<file path="src/rtl/ctrl_sequencer.sv">
// Step sequencer and instruction register for the multicycle RISC controller.
// Build option: SEQ_ILLEGAL_TRAP_EN makes undefined opcodes trap into HALT instead of acting as NOPs.
//
// state | meaning
// RUN   | stepping through the current instruction
// HALT  | stopped after HLT (or a trapped opcode); waiting for Resume
module ctrl_sequencer #(
    parameter int RETIRE_W = 16
) (
    input  logic                clk,
    input  logic                Rst,
    input  logic [15:0]         InsWord,
    input  logic                Resume,
    output logic [2:0]          Cnt,
    output logic [4:0]          InsM,
    output logic [1:0]          InsL,
    output logic [2:0]          InsCond,
    output logic                IR_Load,
    output logic                Buff_PC,
    output logic                Halted,
    output logic                Illegal,
    output logic [RETIRE_W-1:0] RetireCnt
);

    typedef enum logic {RUN = 1'b0, HALT = 1'b1} state_t;

    state_t                state, state_next;
    logic [2:0]            cnt, cnt_next;
    logic [15:0]           ir;
    logic [RETIRE_W-1:0]   retire;
    logic                  retire_inc;
    logic                  illegal_next;
    logic [2:0]            last_step;
    logic                  is_hlt;
    logic                  is_undef;
    logic                  trap_hit;
    logic                  unused_ir_bits;

    assign InsM           = ir[15:11];
    assign InsCond        = ir[10:8];
    assign InsL           = ir[1:0];
    assign unused_ir_bits = ^ir[7:2];

    // Last step of each instruction class; 0 means "never ends on its own".
    always_comb begin
        last_step = 3'd0;
        is_hlt    = 1'b0;
        is_undef  = 1'b0;
        case (ir[15:11])
            5'b00000, 5'b00001, 5'b00010, 5'b00101,
            5'b00111, 5'b01000, 5'b01011,
            5'b10001, 5'b10010:                 last_step = 3'd3;
            5'b00011:                           last_step = 3'd4;
            5'b00100: if (ir[1:0] == 2'b00)     last_step = 3'd4;
                      else                      is_undef  = 1'b1;
            5'b00110: if (ir[1:0] == 2'b00 || ir[1:0] == 2'b01)
                                                last_step = 3'd3;
                      else                      is_undef  = 1'b1;
            5'b11000, 5'b11001, 5'b10000, 5'b10011:
                                                last_step = 3'd2;
            5'b11100: if (ir[1:0] == 2'b00)     last_step = 3'd2;
                      else if (ir[1:0] == 2'b01) is_hlt   = 1'b1;
                      else                      is_undef  = 1'b1;
            default:                            is_undef  = 1'b1;
        endcase
`ifndef SEQ_ILLEGAL_TRAP_EN
        if (is_undef)
            last_step = 3'd2;
`endif
    end

`ifdef SEQ_ILLEGAL_TRAP_EN
    assign trap_hit = (state == RUN) && (cnt == 3'd2) && (is_hlt || is_undef);
`else
    assign trap_hit = (state == RUN) && (cnt == 3'd2) && is_hlt;
`endif

    // Buff_PC depends only on registered state so InsWord never reaches it.
    assign Buff_PC = (state == RUN) && (cnt != 3'd0) && (cnt == last_step);
    assign IR_Load = (state == RUN) && (cnt == 3'd0);

    always_comb begin
        state_next   = state;
        cnt_next     = cnt;
        illegal_next = 1'b0;
        retire_inc   = 1'b0;
        case (state)
            RUN: begin
                if (cnt >= 3'd5 || Buff_PC) begin
                    cnt_next   = 3'd0;
                    retire_inc = Buff_PC;
                end else if (trap_hit) begin
                    state_next   = HALT;
                    illegal_next = is_undef;
                end else begin
                    cnt_next = cnt + 3'd1;
                end
            end
            HALT: begin
                if (Resume) begin
                    state_next = RUN;
                    cnt_next   = 3'd0;
                    retire_inc = 1'b1;
                end
            end
            default: begin
                state_next = RUN;
                cnt_next   = 3'd0;
            end
        endcase
    end

    always_ff @(posedge clk) begin
        if (Rst) begin
            state  <= RUN;
            cnt    <= 3'd0;
            ir     <= 16'h0000;
            retire <= '0;
        end else begin
            state <= state_next;
            cnt   <= cnt_next;
            if (IR_Load)
                ir <= InsWord;
            if (retire_inc)
                retire <= retire + RETIRE_W'(1);
        end
    end

`ifdef SEQ_ILLEGAL_TRAP_EN
    logic illegal_q;
    always_ff @(posedge clk) begin
        if (Rst)
            illegal_q <= 1'b0;
        else
            illegal_q <= illegal_next;
    end
    assign Illegal = illegal_q;
`else
    logic unused_illegal;
    assign unused_illegal = illegal_next;
    assign Illegal        = 1'b0;
`endif

    assign Cnt       = cnt;
    assign Halted    = (state == HALT);
    assign RetireCnt = retire;

endmodule

</file>
<file path="config.mk">
export PLATFORM = ihp-sg13g2
export DESIGN_NAME = ctrl_sequencer
export DESIGN_NICKNAME = d
export VERILOG_FILES = /design/src/rtl/ctrl_sequencer.sv
export SDC_FILE = /design/constraint.sdc
export NUM_CORES = 1
export LEC_CHECK = 0
export ABC_AREA = 1
export BUFFER_PORTS_ARGS = -buffer_cell sg13g2_buf_2
export CAP_MARGIN = 0
export CELL_PAD_IN_SITES_DETAIL_PLACEMENT = 0
export CELL_PAD_IN_SITES_GLOBAL_PLACEMENT = 1
export CORE_MARGIN = 18
export CORE_UTILIZATION = 41
export DETAILED_ROUTE_END_ITERATION = 16
export HOLD_SLACK_MARGIN = 0.06
export PLACE_DENSITY = 0.91
export SETUP_SLACK_MARGIN = 0.02
export SYNTH_ARGS = -nofsm -noshare
export SYNTH_HDL_FRONTEND = slang
export SYNTH_SLANG_ARGS = --single-unit
</file>
<file path="constraint.sdc">
create_clock -name clk -period 1.4 [get_ports clk]
set_input_delay 0.14 -clock clk [delete_from_list [all_inputs] [get_ports clk]]
set_output_delay 0.14 -clock clk [all_outputs]
set_load 0.005 [all_outputs]
</file>
==> results of run 1 <==
placed cells by master, fill, tap and decap left out, types with 15 or more instances in the layout:
master    count
a21oi_1      19
buf_1        26
buf_2        45
dfrbpq_1     26
inv_1        30
nand2_1      15
nand2_2      18
nand3_1      17
nor2_1       20
o21ai_1      16
tiehi        30
per-layer routing:
layer / part of all wire (%) / global-route usage [%] / wire [um]
Metal5: 0 / 0 / 0
Metal4: 0.56 / 0 / 37
Metal3: 38 / 8.409 / 2521
Metal2: 61 / 16.29 / 4015
worst paths after layout:
check / slack, ns / endpoint
max: -0.01 / RetireCnt[6]
min: 0.08 / Cnt[0]
max reg2reg: -0.01 / RetireCnt[6]
min reg2reg: 0.32 / ir[0]
final cells by class:
| class | instances | area share, % |
|---|---|---|
| clock buffers | 9 | 2.989 |
| clock inverters | 2 | 0.2491 |
| inverters | 31 | 4.317 |
| multi-input cells | 158 | 36.61 |
| flip-flops and latches | 30 | 33.79 |
| tie cells | 31 | 5.147 |
| repair buffers | 77 | 16.89 |
flip-flops by register name, summed over array words and instances (netlist names):
signal and flops:
Cnt 3, RetireCnt 16, Halted 1, ir 10
power by group:
part / switching [mW] / internal, mW / total (mW)
clock network: 0.208 / 0.239 / 0.447
registers: 0.0752 / 1.37 / 1.44
logic: 0.519 / 0.420 / 0.939
kinds of logic (layout without fill, tap and decap cells):
group	Yosys count	count (layout)	share of synthesized area, %
AO/OA/AOI/OAI	47	47	13.41
flip-flops	30	30	45.46
other	2	31	0.4489
AND/OR/NAND/NOR	98	98	26.54
buffers and inverters	39	119	8.305
XOR/XNOR	13	13	5.836
what timing repair did:
item	in CTS	in global routing
gates resized for setup	12	35
setup endpoints to repair	2	18
setup buffers	6	5
pin swaps	3	5
==> impl_metrics.env, run 1 <==
export IMPL_core_um2=7679
export IMPL_numCtsBuffers=9
export IMPL_crit_fanout=3
export IMPL_tightest_slew_ns=0.2344
export IMPL_ant_nets=0
export IMPL_ys_top_cells_by_count="30 x dfrbpq_1, 30 x inv_1, 29 x a21oi_1"
export IMPL_slowest_delay_ns=0.19
export IMPL_cp_cell_sequence="nor2_1, nand2_2, nor2_2, nand2b_2, inv_2, nand2_2, nand2_2, nand2_2, nor2_2, nand2_2, buf_8, buf_1, buf_1, nand3_1, a21oi_2"
export IMPL_clockBufferDepth=2
export IMPL_synth_area_per_cell_um2=14.12
export IMPL_grt_max_degree=9
export IMPL_gp_congestion=0.4809
export IMPL_crit_start="ir[1]"
export IMPL_ys_warn_count=1
export IMPL_cts_sinks=30
export IMPL_setup_ws_ns=-0.01206
export IMPL_p_leak_nw=227.5
export IMPL_min_delay_start="Rst"
export IMPL_ctsHtreeMaxLevel=3
export IMPL_seq_area_um2=1477
export IMPL_worst_clock_skew_ns=0.004568
export IMPL_cts_root_buffer="buf_4"
export IMPL_grt_pass1_vias=1728
export IMPL_die_area_um2=15580
export IMPL_drv_slew=0
export IMPL_io_buffers=44
export IMPL_crit_path_end_kind="register"
export IMPL_synthCells=229
export IMPL_r2r_cells=15
export IMPL_path_depth=15
export IMPL_vias_per_cell=5.009
export IMPL_synthDistinctLibCells=25
export IMPL_rows=23
export IMPL_fin_hold_ws_ns=0.08039
export IMPL_clk_pin_slew_ns=0.04
export IMPL_max_freq_mhz=708.2
export IMPL_start_kind="register"
export IMPL_hold_viol=0
export IMPL_multiInputGateArea_um2=1600
export IMPL_design_area_um2=4371
export IMPL_nets=357
export IMPL_die_x_um=124.8
export IMPL_final_layout_size_suffix_gt1_share_pct=33.73
export IMPL_setup_violations=3
export IMPL_overflow=0
export IMPL_drt_total_wl_um=6574
export IMPL_crit_family="simple AND/OR/NAND/NOR gates"
export IMPL_utilization_pct=56.92
export IMPL_io_pins=52
export IMPL_post_route_period_util_pct=100.9
export IMPL_initial_core_util_pct=42.11
export IMPL_criticalPathCategory="reg -> reg"
export IMPL_place_area_um2=3917
export IMPL_min_path_cells=2
export IMPL_crit_top_cell="nand2_2"
export IMPL_yosysTopAreaCell="dfrbpq_1"
export IMPL_post_drt_wl_per_cell_um=19.45
export IMPL_grt_use_total_pct=5.920
export IMPL_drt_iter0_drc=39
export IMPL_vias=1693
export IMPL_finalPower_mw=2.826
export IMPL_reg2reg_from="ir[1]"
export IMPL_syn_to_final_growth_pct=35.19
export IMPL_finalSetupTns_ns=-0.01851
export IMPL_peakVddDrop_mv=9.917
export IMPL_clk_latency_ns=0.22
export IMPL_drv_fanout=0
export IMPL_period_needed_ns=1.412
export IMPL_ys_seq_area_share_pct=45.46
export IMPL_tritoncts="done"
export IMPL_synth_seq_cells=30
export IMPL_fp_dieH_um=124.8
export IMPL_finalNonFillerCells=338
export IMPL_synth_ff_type="dfrbpq_1"
export IMPL_path_buf_inv=4
export IMPL_drt_pass1_iter_count=4
export IMPL_yosys_top_cells_area="dfrbpq_1 45%, a21oi_1 8.1%, nand2_1 5.6%, nor2_1 5.6%, inv_1 5.1%"
export IMPL_outcome="finished with violations"
export IMPL_drc=0
export IMPL_hp_class="in -> reg"
export IMPL_slowest_stage="dfrbpq_1"
export IMPL_dp_cells=316
export IMPL_p_per_area_nw_per_um2=646.5
export IMPL_failed_checks="negative setup slack"
export IMPL_antennaDiodeCount=0
export IMPL_grt_pass1_wl_um=10300
export IMPL_cp_required_ns=1.48
export IMPL_pre_cts_ws_ns=-0.009186
export IMPL_hpwl_um=4996
export IMPL_arrival_ns=1.50
export IMPL_num_fill_cells=448
export IMPL_yosysTopAreaCellShare_pct=45.46
export IMPL_slew_limit_headroom_pct=90.65
export IMPL_grt_antenna_before_repair=0
export IMPL_taps=0
export IMPL_synth_area_um2=3233
export IMPL_rsz0062_at_grt="yes"
export IMPL_drv_cap=0
export IMPL_post_cts_hold_buffer_count=0
Power figures use the tool's default switching activity.
==> inputs of run 2 (changes only) <==
==> constraint.sdc (replaced) <==
create_clock -name clk -period 1.4 [get_ports clk]
set_input_delay 0.35 -clock clk [delete_from_list [all_inputs] [get_ports clk]]
set_output_delay 0.35 -clock clk [all_outputs]
set_load 0.005 [all_outputs]
==> run 2 against run 1 <==
The flow still finishes with violations (negative setup slack); sequential share of layout area down 1.1 points; clock power about the same; routed wire length up 1.7%; largest power group unchanged; fmax down 4.8%; first-iteration DRC count up 62%; combinational power up 13%; cell area up 3.9%; sequential cell count unchanged; clock-buffer cell count unchanged; global-route usage up 0.072 points.
==> impl_metrics.env, run 2 (synthesized netlist as in run 1, its figures left out) <==
export IMPL_rsz0062_at_grt="yes"
export IMPL_drt_pass1_iter_count=4
export IMPL_busiest_layer="Metal2"
export IMPL_gp_congestion=0.4854
export IMPL_p_per_area_nw_per_um2=648.0
export IMPL_post_route_period_util_pct=106.0
export IMPL_clockBufferDepth=2
export IMPL_use_metal4_pct=0
export IMPL_crit_path_end_kind="primary output"
export IMPL_grt_pass1_vias=1743
export IMPL_drv_cap=0
export IMPL_numCtsBuffers=9
export IMPL_tightest_slew_ns=0.2186
export IMPL_p_leak_nw=220.2
export IMPL_drv_fanout=0
export IMPL_crit_start="ir[13]"
export IMPL_metal2_usage_pct=16.29
export IMPL_crit_top_cell="nand2_2"
export IMPL_slew_limit_headroom_pct=91.28
export IMPL_drt_total_wl_um=6684
export IMPL_io_pins=52
export IMPL_syn_to_final_growth_pct=40.52
export IMPL_initial_core_util_pct=42.11
export IMPL_taps=0
export IMPL_criticalPathCategory="reg -> out"
export IMPL_setup_violations=1
export IMPL_layout_common_cells="47 x buf_2, 31 x buf_1, 30 x tiehi"
export IMPL_failed_checks="negative setup slack"
export IMPL_hpwl_um=5071
export IMPL_die_area_um2=15580
export IMPL_drc=0
export IMPL_vias=1688
export IMPL_final_common_cell="buf_2"
export IMPL_crit_end="Buff_PC"
export IMPL_dp_cells=316
export IMPL_reg2reg_to="RetireCnt[5]"
export IMPL_fin_hold_ws_ns=0.2774
export IMPL_final_layout_size_suffix_gt1_share_pct=36.31
export IMPL_die_x_um=124.8
export IMPL_vias_per_cell=4.865
export IMPL_reg2reg_slack_ns=0.01
export IMPL_worst_clock_skew_ns=0.005348
export IMPL_post_drt_wl_per_cell_um=19.26
export IMPL_core_um2=7679
export IMPL_ant_nets=0
export IMPL_clk_latency_ns=0.22
export IMPL_antennaDiodeCount=0
export IMPL_tritoncts="done"
export IMPL_cts_sinks=30
export IMPL_slowest_stage="dfrbpq_2"
export IMPL_ctsHtreeMaxLevel=3
export IMPL_io_buffers=44
export IMPL_nets=366
export IMPL_r2r_cells=17
export IMPL_reg2reg_from="ir[13]"
export IMPL_slowest_delay_ns=0.21
export IMPL_grt_pass1_wl_um=10470
export IMPL_fp_dieH_um=124.8
export IMPL_grt_antenna_before_repair=0
export IMPL_period_needed_ns=1.484
export IMPL_cts_root_buffer="buf_4"
export IMPL_cp_required_ns=1.05
export IMPL_setup_ws_ns=-0.08382
export IMPL_rows=23
export IMPL_finalPower_mw=2.944
export IMPL_start_kind="register"
export IMPL_arrival_ns=1.13
export IMPL_peakVddDrop_mv=2.870
export IMPL_overflow=0
export IMPL_metal3_usage_pct=8.660
export IMPL_clk_pin_slew_ns=0.04
export IMPL_drt_iter0_drc=63
export IMPL_outcome="finished with violations"
export IMPL_max_freq_mhz=673.9
export IMPL_grt_max_degree=9
export IMPL_hold_viol=0
export IMPL_largest_reg_flops=16
export IMPL_cp_cell_sequence="inv_4, nor2_2, nand2_2, nor2_2, nand2b_2, nand2_2, o21ai_1, nand2_2, nor2_2, nand2_2, inv_2, buf_2"
export IMPL_grt_use_total_pct=5.992
export IMPL_crit_fanout=3
export IMPL_finalNonFillerCells=347
export IMPL_drv_slew=0
export IMPL_hp_class="in -> reg"
[run 2: changes by cell type in the layout (fill, tap and decap cells not counted), sizes merged]
cell,change
buf,+9
[run 2: area by class of cell]
| cell class | instances | area (um2) |
|---|---|---|
| multi-input combinational | 158 | 1606 |
| timing repair buffer | 86 | 905.4 |
| sequential | 30 | 1486 |
| clock buffer | 9 | 130.6 |
| tie | 31 | 225.0 |
| inverter | 31 | 179.6 |
| fill | 441 | 3135 |
| clock inverter | 2 | 10.89 |
[run 2: worst min-delay path by stage]
stage                   from             to  depth (start not counted)
6_report                 Rst   RetireCnt[0]                          2
5_1_grt                  Rst   RetireCnt[0]                          2
4_1_cts                  Rst   RetireCnt[0]                          2
3_5_place_dp           ir[1]          ir[1]                          2
3_3_place_gp   RetireCnt[10]  RetireCnt[10]                          2
2_1_floorplan  RetireCnt[10]  RetireCnt[10]                          2
[run 2: worst max-delay path: cells and delay by family (launching register included)]
family | cells | cell delay, ns
simple gates | 8 | 0.53
buf+inv | 3 | 0.15
flops | 1 | 0.21
compound gates | 1 | 0.05
[run 2: per-layer routing]
| layer | part of all wire, % | up-vias | wire (um) |
|---|---|---|---|
| Metal2 | 61 | 703 | 4058 |
| Metal1 | - | 967 | - |
| Metal5 | 0 | - | 0 |
| Metal4 | 1.4 | 0 | 93 |
| Metal3 | 38 | 18 | 2532 |
[run 2: timing repair]
item	CTS	global route
gates resized for setup	8	48
endpoints found under the hold margin	0	0
setup buffers	9	11
setup endpoints to repair	4	20
pin swaps	3	12
gates cloned	0	0
hold buffers	0	0
[run 2: report_power, final]
group	total [mW]	internal [mW]	switching, mW
logic	1.06	0.522	0.535
registers	1.44	1.37	0.0745
clock network	0.446	0.239	0.207
total	2.94	2.13	0.816
[run 2: metrics by stage]
step | util (%) | worst slack, ns | cell area (um2) | setup TNS, ns
after floorplan | - | 0.1428 | 3444 | 0
after global placement | 51.21 | 0.06881 | 3932 | 0
after detailed placement | 51.21 | 0.007568 | 3932 | 0
after CTS | 54.47 | -0.08534 | 4182 | -0.08534
after global routing | 59.17 | -0.1894 | 4543 | -1.479
final | 59.17 | -0.08382 | 4543 | -0.08382
